--- src/rtl/exec_wb_pkg.sv ---
// exec_wb_pkg: opcodes, RF entry layout and print FSM states shared by the execute/writeback slice
package exec_wb_pkg;
  localparam int ENT_W   = 35;
  localparam int VAL_LSB = 0;
  localparam int TAG_LSB = 16;
  localparam int LOCK_B  = 32;
  localparam int RETR_B  = 33;
  localparam int VALID_B = 34;
  localparam logic [3:0] OP_PLUS  = 4'h1;
  localparam logic [3:0] OP_MINUS = 4'h2;
  localparam logic [3:0] OP_BRZ   = 4'h5;
  localparam logic [3:0] OP_PRINT = 4'h9;
  localparam logic [3:0] OP_END   = 4'hA;
  typedef enum logic {P_IDLE, P_WAIT} print_st_t;
endpackage

--- src/rtl/exec_wb_rf_write.sv ---
// rf_write: rewrites one RF entry's value and clears its lock, passing every other bit through
module rf_write
  import exec_wb_pkg::*;
#(
  parameter int NCORES = 4,
  parameter int IDX_W  = (NCORES > 1) ? $clog2(NCORES) : 1
) (
  input  logic [IDX_W-1:0]        idx,
  input  logic [15:0]             wr_val,
  input  logic                    en,
  input  logic [NCORES*ENT_W-1:0] bus_in,
  output logic [NCORES*ENT_W-1:0] bus_out
);
  always_comb begin
    bus_out = bus_in;
    if (en) begin
      bus_out[idx*ENT_W+VAL_LSB +: 16] = wr_val;
      bus_out[idx*ENT_W+LOCK_B]        = 1'b0;
    end
  end
endmodule

--- src/rtl/exec_wb.sv ---
// exec_wb: execute/writeback stage - ALU writeback into the shared RF, BRZ resolve, print handshake, halt and retire count
module exec_wb
  import exec_wb_pkg::*;
#(
  parameter int NCORES = 4
) (
  input  logic                    clk,
  input  logic                    rst_n,
  input  logic [15:0]             ins,
  input  logic [15:0]             val,
  input  logic [15:0]             ptr,
  input  logic [NCORES*ENT_W-1:0] rf_in,
  output logic [NCORES*ENT_W-1:0] rf_out,
  output logic                    branch_en,
  output logic [15:0]             branch_target,
  output logic                    print_valid,
  output logic [7:0]              print_data,
  input  logic                    print_ready,
  output logic                    hold,
  output logic                    halted,
  output logic [15:0]             retired
);
  localparam int IDX_W = (NCORES > 1) ? $clog2(NCORES) : 1;
  logic [15:0] ins_q, val_q, ptr_q;
  logic [3:0] op;
  logic [11:0] imm;
  logic is_alu, hit, wb_en, wb_miss;
  logic [IDX_W-1:0] idx;
  logic [15:0] wb_val;
  print_st_t st, st_nx;
  assign op     = ins_q[15:12];
  assign imm    = ins_q[11:0];
  assign is_alu = (op == OP_PLUS || op == OP_MINUS) && !halted;
  assign wb_en  = is_alu && hit;
  assign wb_val = (op == OP_PLUS) ? val_q + {4'h0, imm} : val_q - {4'h0, imm};
  assign branch_en     = (op == OP_BRZ) && (val_q == 16'h0) && !halted;
  assign branch_target = branch_en ? {4'h0, imm} : 16'h0;
  always_comb begin
    hit = 1'b0;
    idx = '0;
    for (int i = NCORES - 1; i >= 0; i--)
      if (rf_in[i*ENT_W+VALID_B] && rf_in[i*ENT_W+LOCK_B] && rf_in[i*ENT_W+TAG_LSB +: 16] == ptr_q) begin
        hit = 1'b1;
        idx = IDX_W'(i);
      end
  end
  rf_write #(.NCORES(NCORES), .IDX_W(IDX_W)) u_rf_write (
    .idx(idx), .wr_val(wb_val), .en(wb_en), .bus_in(rf_in), .bus_out(rf_out)
  );
  always_comb begin
    print_valid = (st == P_WAIT) || (op == OP_PRINT && !halted);
    hold        = print_valid && !print_ready;
    st_nx       = hold ? P_WAIT : P_IDLE;
    print_data  = print_valid ? val_q[7:0] : 8'h0;
  end
  always_ff @(posedge clk) begin
    if (!rst_n) begin
      ins_q   <= '0;
      val_q   <= '0;
      ptr_q   <= '0;
      st      <= P_IDLE;
      halted  <= 1'b0;
      retired <= '0;
      wb_miss <= 1'b0;
    end else begin
      if (!hold) begin
        ins_q <= halted ? 16'h0 : ins;
        val_q <= val;
        ptr_q <= ptr;
      end
      st <= st_nx;
      if (op == OP_END) halted <= 1'b1;
      if (ins_q != 16'h0 && !hold && !halted) retired <= retired + 16'h1;
      if (is_alu && !hit) wb_miss <= 1'b1;
    end
  end
  a_no_wb_miss: assert property (@(posedge clk) disable iff (!rst_n) !wb_miss);
endmodule

--- config.mk ---
export PLATFORM = ihp-sg13g2
export DESIGN_NAME = exec_wb
export DESIGN_NICKNAME = d
export VERILOG_FILES = /design/src/rtl/exec_wb_pkg.sv /design/src/rtl/exec_wb_rf_write.sv /design/src/rtl/exec_wb.sv
export SDC_FILE = /design/constraint.sdc
export NUM_CORES = 1
export LEC_CHECK = 0
export BUFFER_PORTS_ARGS = -buffer_cell sg13g2_buf_2
export CORE_UTILIZATION = 35
export CTS_BUF_LIST = sg13g2_buf_4
export DETAILED_ROUTE_END_ITERATION = 12
export PLACE_DENSITY = 0.7
export SLEW_MARGIN = 20
export SYNTH_ARGS = -nofsm -noshare
export SYNTH_HDL_FRONTEND = slang
export SYNTH_SLANG_ARGS = --single-unit
--- constraint.sdc ---
create_clock -name clk -period 7.23 [get_ports clk]
set_input_delay 1.0845 -clock clk [delete_from_list [all_inputs] [get_ports clk]]
set_output_delay 1.0845 -clock clk [all_outputs]
set_load 0.02 [all_outputs]
==> run metrics, run 1 <==
max-fanout violation count=1; WL/cell=27.8 um; CP startpoint=ins_q[13]$_SDFFE_PN0N_; first-pass iteration count of the detailed router=4; # setup viols final=0; reg2reg start=ins_q[13]$_SDFFE_PN0N_; top-count cell post-synth=nand2_1; clock tree buffer depth=2; Core ar.=33700 um^2; DP HPWL=32700 um; Clock Tree Root=buf_4; Final period util=0.571; Via density=5.58; Yosys Warn Count=1; sum of routed wire segments on Metal2=17700 um; Min-Delay Path Class=flop to flop; Die Width=221 um; clk sinks=between 60 and 70; sequential-to-total area share from yosys stat=0.267; Synth Instances=a little under 1000; Worst Setup EP=rf_out[50]; fmax=242 MHz; endpoints failing hold=0; total global-route track usage=0.0972; Setup crit end kind=output pin; Crit Path Max Fanout=6; post-place setup slack=about 3.2 ns; CP Data Arrival Time=between 3 and 4 ns; Final Skew=0.0124 ns; CP max stage delay=approximately 0.31 ns; crit path max-delay cell type=a221oi_1; CTS clk-pin slew, worst paths=0.05 ns; Worst Tran Pin Value=0.569 ns; total CTS buffers=17; Max Slew Vio Count=0; syn_area_per_cell=12.2 um^2; top cells by area, synth=dfrbpq_1, nand2_1, buf_1, xnor2_1, xor2_1; list of most frequent post-synthesis cells=nand2_1, buf_1, o21ai_1; largest net degree at the start of global routing=17; Setup TNS=0 ns; fin util=0.457; Leak=between 1 and 1.5 uW; Port Buffer Count=around 360; die height=about 220 um; RSZ-0062 raised after global routing=no; first-pass GRT wire length=54500 um; vias in the first global route=7625; Total Power=1030 uW; Syn Std Cell Area=12100 um^2; Row Count=48; I/O pins=375; failing checks=max-fanout violations; fin cells=roughly 1400; latest clock arrival within the worst-skew pair=0.29 ns; critical path class=flop to output pin; # H-tree levels=4; peak supply drop=about 1.3 mV; Routed WL=37700 um; worst r2r dst=retired[15]$_SDFFE_PN0P_; max-cap violation count=0; Worst Path Required=6.15 ns; Final Critical Period=4.13 ns; Worst R2R Path Depth=13; final setup margin=3.10 ns; area grow syn2layout=27.1%; PwrDens=66.8 nW/um^2; # hold bufs at CTS=0; Synth cell types=36; outcome=complete, but fails checks; DRC Markers=0; Metal3 wire length=19100 um; vias=7554; sequence of cells on the critical path=or2_1, nor2_1, buf_1, buf_1, a221oi_1, nand4_1, a221oi_1, a22oi_1, and2_1, a22oi_1, mux2_2, xnor2_1, o21ai_1, buf_2; total congestion overflow=0; final-stage net count=1533; flops & latches, synth=66; Starting DRT DRC Count=518; Post-CTS Resized=0; fillers=2195; Final GP Congestion=approximately 0.53; share of layout cells above drive strength 1=0.286; Placed Cells=1323; CTS tree=done; Routed Antenna Nets=0; Starting Density=0.359; reg2reg setup slack=about 5 ns; top_reg_cell synth=dfrbpq_1; Die ar.=48900 um^2; Rel. slew slack=0.773; tap cells=0; CP startpoint kind=flop; antenna cell count=0; initial antenna violation count=0; # Post-CTS Setup Buffers=0; Metal4 routed WL=952 um; Synth top area share=0.267; area leader, netlist=dfrbpq_1
cell usage in the layout, fill, tap and decap left out, types with 17 or more instances in the layout:
| cell type | Yosys | layout |
|---|---|---|
| a21oi_1 | 56 | 56 |
| inv_1 | 48 | 62 |
| a22oi_1 | 29 | 29 |
| buf_1 | 146 | 66 |
| nand3_1 | 25 | 25 |
| buf_4 | 4 | 17 |
| nor2_1 | 43 | 43 |
| buf_2 | 10 | 362 |
| nand2_1 | 151 | 151 |
| nand4_1 | 23 | 23 |
| xor2_1 | 52 | 52 |
| tiehi | 1 | 66 |
| dfrbpq_1 | 66 | 66 |
| and2_1 | 35 | 35 |
| xnor2_1 | 72 | 72 |
| o21ai_1 | 80 | 80 |
| nor4_1 | 29 | 29 |
cells by family after synthesis:
logic type / after synthesis / synth area share
XOR/XNOR: 124 / 0.149
buffers and inverters: 213 / 0.130
multiplexers: 13 / 0.0196
AND/OR/NAND/NOR: 383 / 0.277
flip-flops: 66 / 0.267
other: 2 / 0.00120
AO/OA/AOI/OAI: 190 / 0.156
through the flow:
stage	hold WS (ns)	cell area, um^2
global route	0.331	15400
detailed placement	0.294	15100
finish	0.304	15400
CTS	0.309	15400
global placement	0.284	15100
floorplan	0.294	12600
critical path, delay by kind of cell, from the launching register on:
family / cells / cell delay (ns)
flops: 1 / 0.25
xor+xnor: 1 / 0.18
mux: 1 / 0.25
buf+inv: 3 / 0.47
compound gates: 5 / 1.01
simple gates: 4 / 0.60
state kept, by name, indices dropped and copies added (netlist names):
register / flops
retired: 16
halted: 1
ins_q: 16
st: 1
val_q: 16
ptr_q: 16
power by group:
group	internal (uW)	total, uW	switching, uW
combinational	124	308	183
clock	91.4	189	96.6
sequential	511	532	21.1
final cells by class:
| cell class | instances | area [um^2] | area share |
|---|---|---|---|
| Multi-Input combinational cell | 710 | 7290 | 0.474 |
| Clock inverter | 14 | 76.2 | 0.00495 |
| Tie cell | 70 | 508 | 0.0330 |
| Inverter | 49 | 269 | 0.0174 |
| Clock buffer | 17 | 247 | 0.0160 |
| Timing Repair Buffer | 428 | 3760 | 0.245 |
| Sequential cell | 66 | 3230 | 0.210 |
layer usage:
layer,global-route usage,vias to the layer above,part of all wire
Metal3,0.173,170,0.51
Metal2,0.220,3454,0.47
Metal1,-,3930,-
Metal5,0,-,0
Metal4,0.0000898,0,0.025
worst min path at each step:
stage	startpoint	to	cells after the start
floorplan	val_q[11]$_SDFFE_PN0N_	val_q[11]$_SDFFE_PN0N_	2
global placement	retired[15]$_SDFFE_PN0P_	retired[15]$_SDFFE_PN0P_	2
detailed placement	retired[15]$_SDFFE_PN0P_	retired[15]$_SDFFE_PN0P_	2
CTS	retired[15]$_SDFFE_PN0P_	retired[15]$_SDFFE_PN0P_	2
global route	retired[15]$_SDFFE_PN0P_	retired[15]$_SDFFE_PN0P_	2
finish	retired[15]$_SDFFE_PN0P_	retired[15]$_SDFFE_PN0P_	2
Note: power is estimated with default switching activity, not from simulation.
==> run 2: changes to the inputs <==
clock period = 3.8 ns   (was 7.23 ns; I/O delays follow)
==> run metrics, run 2 (synthesis gave the netlist of run 1 again) <==
clk sinks=66 (unchanged); latest clock arrival within the worst-skew pair=0.28 ns (was 0.29 ns); clock power share=0.181 (was 0.184); Max Slew Vio Count=0 (unchanged); Die ar.=48900 um^2 (unchanged); Routed Antenna Nets=0 (unchanged); die height=221 um (unchanged); Final period util=0.929; share of layout cells above drive strength 1=0.286 (about the same); Core ar.=33700 um^2 (unchanged); vias=7494 (was 7554); failing checks=max-fanout violations (unchanged); area of the multi-input gates=7290 um^2 (unchanged); reg2reg start=ins_q[13]$_SDFFE_PN0N_ (unchanged); vias in the first global route=7617 (was 7625); clock tree buffer depth=2 (unchanged); # setup viols final=0 (unchanged); CP startpoint kind=flop (unchanged); most frequent cells in the layout=buf_2, nand2_1, o21ai_1 (unchanged); Final Critical Period=3.53 ns; I/O pins=375 (unchanged); area grow syn2layout=27.2% (was 27.1%); antenna cell count=0 (unchanged); internal power=1390 uW (was 727 uW); fin util=0.457 (about the same); fmax=~280 MHz; Worst R2R Path Depth=13 (unchanged); Row Count=48 (unchanged); Post-CTS Resized=0 (unchanged); register area=3230 um^2 (unchanged); total global-route track usage=0.0976 (was 0.0972); max-fanout violation count=1 (unchanged); tap cells=0 (unchanged); Final Skew=0.00537 ns (was 0.0124 ns); worst r2r dst=retired[14]$_SDFFE_PN0P_ (was retired[15]$_SDFFE_PN0P_); max-cap violation count=0 (unchanged); initial antenna violation count=0 (unchanged); RSZ-0062 raised after global routing=no (unchanged); Crit Path Max Fanout=7 (was 6); critical path class=flop to output pin (unchanged); CTS clk-pin slew, worst paths=0.04 ns (was 0.05 ns); post-place setup slack=0.586 ns (was 3.22 ns); DRC Markers=0 (unchanged); Leak=1.21 uW (was 1.20 uW); Worst Tran Pin Value=0.622 ns (was 0.569 ns); Setup TNS=0 ns (unchanged); Starting Density=0.359 (unchanged); total congestion overflow=0 (unchanged); sequential share of power=0.518 (was 0.517); Final GP Congestion=0.529 (was 0.535); Starting DRT DRC Count=361 (was 518); Rel. slew slack=0.752 (was 0.773); largest net degree at the start of global routing=17 (unchanged); total CTS buffers=17 (unchanged); final-stage net count=1535 (was 1533); Min-Delay Path Class=flop to flop (unchanged); Die Width=221 um (unchanged); first-pass iteration count of the detailed router=4 (unchanged); switching share of total power=0.290 (was 0.292); DP HPWL=32900 um (was 32700 um); outcome=complete, but fails checks (unchanged); fillers=2172 (was 2195); Port Buffer Count=362 (unchanged); Setup crit end kind=output pin (unchanged); first-pass GRT wire length=55000 um (was 54500 um); # H-tree levels=4 (unchanged); Clock Tree Root=buf_4 (unchanged); Via density=5.53 (was 5.58); Worst Path Required=3.23 ns (was 6.15 ns); Logic pwr share=0.301 (was 0.299); NetSw=566 uW (was 301 uW); Hold Crit Depth=2 (unchanged); WL/cell=27.9 um (was 27.8 um); peak supply drop=2.18 mV (was 1.30 mV); reg2reg setup slack=1.45 ns (was 4.89 ns); Hold Crit Start=retired[15]$_SDFFE_PN0P_ (unchanged); endpoints failing hold=0 (unchanged); most common cell after layout, fill and taps aside=buf_2 (unchanged); Routed WL=37800 um (was 37700 um); PwrDens=127 nW/um^2 (was 66.8 nW/um^2); CP Data Arrival Time=2.96 ns (was 3.04 ns); final setup margin=0.271 ns (was 3.10 ns); hold path endpoint=retired[15]$_SDFFE_PN0P_ (unchanged); CTS tree=done (unchanged)
==> run 2: cell types whose count changed in the layout (fill, tap and decap cells not counted) <==
cell and delta:
buf_1 +1, buf_2 +1
==> run 2: what timing repair did <==
action / 4_1_cts / 5_1_grt
hold buffers: 0 / 0
endpoints found under the hold margin: 0 / 0
setup buffers: 0 / 2
setup endpoints to repair: 0 / 2
==> run 2: layer usage <==
layer / up-vias / wire, um / global-route usage
Metal5: - / 0 / 0
Metal4: 0 / 686 / 0.000449
Metal3: 133 / 19100 / 0.171
Metal2: 3424 / 18100 / 0.223
Metal1: 3937 / - / -
==> run 2: critical path: stages (launching register included) <==
cell	delay, ns
dfrbpq_1	0.26
nand2b_1	0.17
nor2_1	0.31
buf_1	0.22
nand3_1	0.11
and4_1	0.12
a221oi_1	0.25
and4_1	0.23
nor3_2	0.07
a22oi_1	0.25
mux2_2	0.25
xnor2_1	0.15
o21ai_1	0.16
buf_2	0.14
==> run 2: through the flow <==
| stage | std cells | hold WS [ns] | power (uW) | cell area, um^2 |
|---|---|---|---|---|
| after floorplan | 1059 | 0.294 | 1400 | 12600 |
| after global placement | 1323 | 0.286 | 1600 | 15100 |
| after detailed placement | 1323 | 0.297 | 1610 | 15100 |
| after CTS | 1354 | 0.310 | 1960 | 15400 |
| after global routing | 1356 | 0.335 | 2060 | 15400 |
| final | 1356 | 0.305 | 1950 | 15400 |
==> run 2: area by class of cell <==
| type | instances | share of cell area |
|---|---|---|
| Tie cell | 70 | 0.0330 |
| Clock buffer | 17 | 0.0160 |
| Sequential cell | 66 | 0.210 |
| Timing Repair Buffer | 430 | 0.245 |
| Inverter | 49 | 0.0174 |
| Multi-Input combinational cell | 710 | 0.473 |
| Clock inverter | 14 | 0.00495 |
==> run 2: worst max path at each step <==
stage	from	to	slack (ns)	depth (start not counted)
2_1_floorplan	ins_q[12]$_SDFFE_PN0N_	rf_out[50]	1.12	15
3_3_place_gp	ins_q[1]$_SDFFE_PN0N_	rf_out[120]	0.65	13
3_5_place_dp	ins_q[1]$_SDFFE_PN0N_	rf_out[120]	0.59	13
4_1_cts	ins_q[1]$_SDFFE_PN0N_	rf_out[120]	0.26	13
5_1_grt	ins_q[12]$_SDFFE_PN0N_	rf_out[120]	0.01	13
6_report	ins_q[12]$_SDFFE_PN0N_	rf_out[120]	0.27	13
==> run 2: power groups by stage <==
stage          registers (uW)  logic, uW  clock network (uW)
2_1_floorplan             995        405                   0
3_3_place_gp             1020        577                   0
3_5_place_dp             1020        582                   0
4_1_cts                  1010        584                 365
5_1_grt                  1020        645                 398
6_report                 1010        588                 353
==> run 3: changes to the inputs <==
CTS_BUF_LIST = default   (was sg13g2_buf_4)
clock period = 3.47 ns   (was 3.8 ns; I/O delays follow)
==> run metrics, run 3 (synthesis gave the netlist of run 1 again) <==
outcome=complete, but fails checks (unchanged); failing checks=max-fanout violations (unchanged); NetSw=720 uW (was 566 uW); DP HPWL=32700 um (was 32900 um); Leak=1.18 uW (was 1.21 uW); reg2reg start=ins_q[13]$_SDFFE_PN0N_ (unchanged); most common cell after layout, fill and taps aside=buf_2 (unchanged); latest clock arrival within the worst-skew pair=0.30 ns (was 0.28 ns); I/O pins=375 (unchanged); critical path class=flop to output pin (unchanged); Starting Density=0.359 (unchanged); CTS tree=done (unchanged); die height=221 um (unchanged); Worst Tran Pin Value=0.650 ns (was 0.622 ns); most frequent cells in the layout=buf_2, nand2_1, o21ai_1 (unchanged); Min-Delay Path Class=flop to flop (unchanged); CP startpoint kind=flop (unchanged); internal power=2040 uW (was 1390 uW); final setup margin=0.253 ns (was 0.271 ns); Clock Tree Root=buf_8 (was buf_4); Die Width=221 um (unchanged); RSZ-0062 raised after global routing=no (unchanged); Worst R2R Path Depth=13 (unchanged); Die ar.=48900 um^2 (unchanged); DRC Markers=0 (unchanged); fmax=311 MHz; Worst Setup EP=rf_out[120] (unchanged); Core ar.=33700 um^2 (unchanged); switching share of total power=0.261 (was 0.290); antenna cell count=0 (unchanged); peak supply drop=3.69 mV (was 2.18 mV); Setup TNS=0 ns (unchanged); Port Buffer Count=362 (unchanged); Rel. slew slack=0.741 (was 0.752); post-place setup slack=0.370 ns (was 0.586 ns); max-fanout violation count=1 (unchanged); CP Data Arrival Time=2.70 ns (was 2.96 ns); WL/cell=27.8 um (was 27.9 um); first-pass iteration count of the detailed router=4 (unchanged); reg2reg setup slack=1.28 ns (was 1.45 ns); largest net degree at the start of global routing=17 (unchanged); CTS clk-pin slew, worst paths=0.03 ns (was 0.04 ns); initial antenna violation count=0 (unchanged); total congestion overflow=0 (unchanged); Worst Path Required=2.95 ns (was 3.23 ns); tap cells=0 (unchanged); clk sinks=66 (unchanged); Row Count=48 (unchanged); vias=7546 (was 7494); # setup viols final=0 (unchanged); PwrDens=173 nW/um^2 (was 127 nW/um^2); # hold bufs at CTS=0 (unchanged); first-pass GRT wire length=55200 um (was 55000 um); Final Skew=0.00864 ns (was 0.00537 ns); Routed Antenna Nets=0 (unchanged); total global-route track usage=0.0981 (was 0.0976); Starting DRT DRC Count=354 (was 361); final-stage net count=1540 (was 1535); share of layout cells above drive strength 1=0.288 (was 0.286); # H-tree levels=4 (unchanged); Final period util=0.927; Routed WL=37900 um (was 37800 um); Logic pwr share=0.237 (was 0.301); worst r2r dst=retired[15]$_SDFFE_PN0P_ (was retired[14]$_SDFFE_PN0P_); CP startpoint=ins_q[1]$_SDFFE_PN0N_ (was ins_q[12]$_SDFFE_PN0N_); endpoints failing hold=0 (unchanged); area grow syn2layout=31.7% (was 27.2%); Setup crit end kind=output pin (unchanged); sequential share of power=0.403 (was 0.518); fin util=0.473 (was 0.457); Via density=5.54 (was 5.53); Total Power=2760 uW (was 1950 uW); Crit Path Max Fanout=8 (was 7); clock power share=0.360 (was 0.181); vias in the first global route=7593 (was 7617); Final GP Congestion=0.518 (was 0.529); clock tree buffer depth=2 (unchanged); total CTS buffers=17 (unchanged); Final Critical Period=3.22 ns; max-cap violation count=0 (unchanged); Max Slew Vio Count=0 (unchanged)
[run 3: cell count changes in the layout (fill, tap and decap cells not counted)]
cell | before | now
buf_1 | 67 | 69
buf_16 | 0 | 16
buf_2 | 363 | 366
buf_4 | 17 | 0
buf_8 | 0 | 1
nor3_1 | 16 | 15
nor3_2 | 1 | 2
[run 3: cell type report]
type                            instances  area (um^2)
Fill cell                            2145        17700
Multi-Input combinational cell        710         7300
Timing Repair Buffer                  435         3820
Sequential cell                        66         3230
Clock buffer                           17          749
Tie cell                               70          508
Inverter                               49          269
Clock inverter                         14         76.2
[run 3: through the flow]
step                      instance area, um^2  hold slack (ns)  cells
after CTS                               15900            0.303   1352
final                                   16000            0.302   1361
after detailed placement                15100            0.294   1321
after global placement                  15100            0.288   1321
after floorplan                         12600            0.294   1059
after global routing                    16000            0.331   1361
[run 3: critical path, stage by stage (launching register included)]
cell and delay, ns:
dfrbpq_1 0.27, nor4_2 0.30, nand3_1 0.19, a221oi_1 0.17, nand4_1 0.19, a221oi_1 0.17, buf_2 0.13, a22oi_1 0.08
and2_1 0.09, a22oi_1 0.14, mux2_2 0.22, xnor2_1 0.16, o21ai_1 0.15, buf_2 0.14
[run 3: how the worst min path moves through the flow]
stage | start | end | slack, ns | cells past startpoint
after floorplan | val_q[11]$_SDFFE_PN0N_ | val_q[11]$_SDFFE_PN0N_ | 0.29 | 2
after global placement | retired[15]$_SDFFE_PN0P_ | retired[15]$_SDFFE_PN0P_ | 0.29 | 2
after detailed placement | retired[15]$_SDFFE_PN0P_ | retired[15]$_SDFFE_PN0P_ | 0.29 | 2
after CTS | retired[15]$_SDFFE_PN0P_ | retired[15]$_SDFFE_PN0P_ | 0.30 | 2
after global routing | retired[15]$_SDFFE_PN0P_ | retired[15]$_SDFFE_PN0P_ | 0.33 | 2
final | retired[15]$_SDFFE_PN0P_ | retired[15]$_SDFFE_PN0P_ | 0.30 | 2
[run 3: power by group through the flow]
stage	Clock, uW	Combinational, uW	Sequential (uW)
2_1_floorplan	0	443	1090
3_3_place_gp	0	633	1120
3_5_place_dp	0	639	1120
4_1_cts	1010	642	1110
5_1_grt	1040	721	1120
6_report	992	655	1110
[run 3: routing by layer]
layer,GRT usage,vias up,wire length [um]
Metal1,-,3950,-
Metal2,0.225,3461,18100
Metal3,0.172,131,19000
Metal4,0.0000898,4,689
Metal5,0,-,42
[run 3: what timing repair did]
item / in CTS / in global routing
setup buffers: 0 / 9
endpoints found under the setup margin: 0 / 19
gates resized for setup: 0 / 2
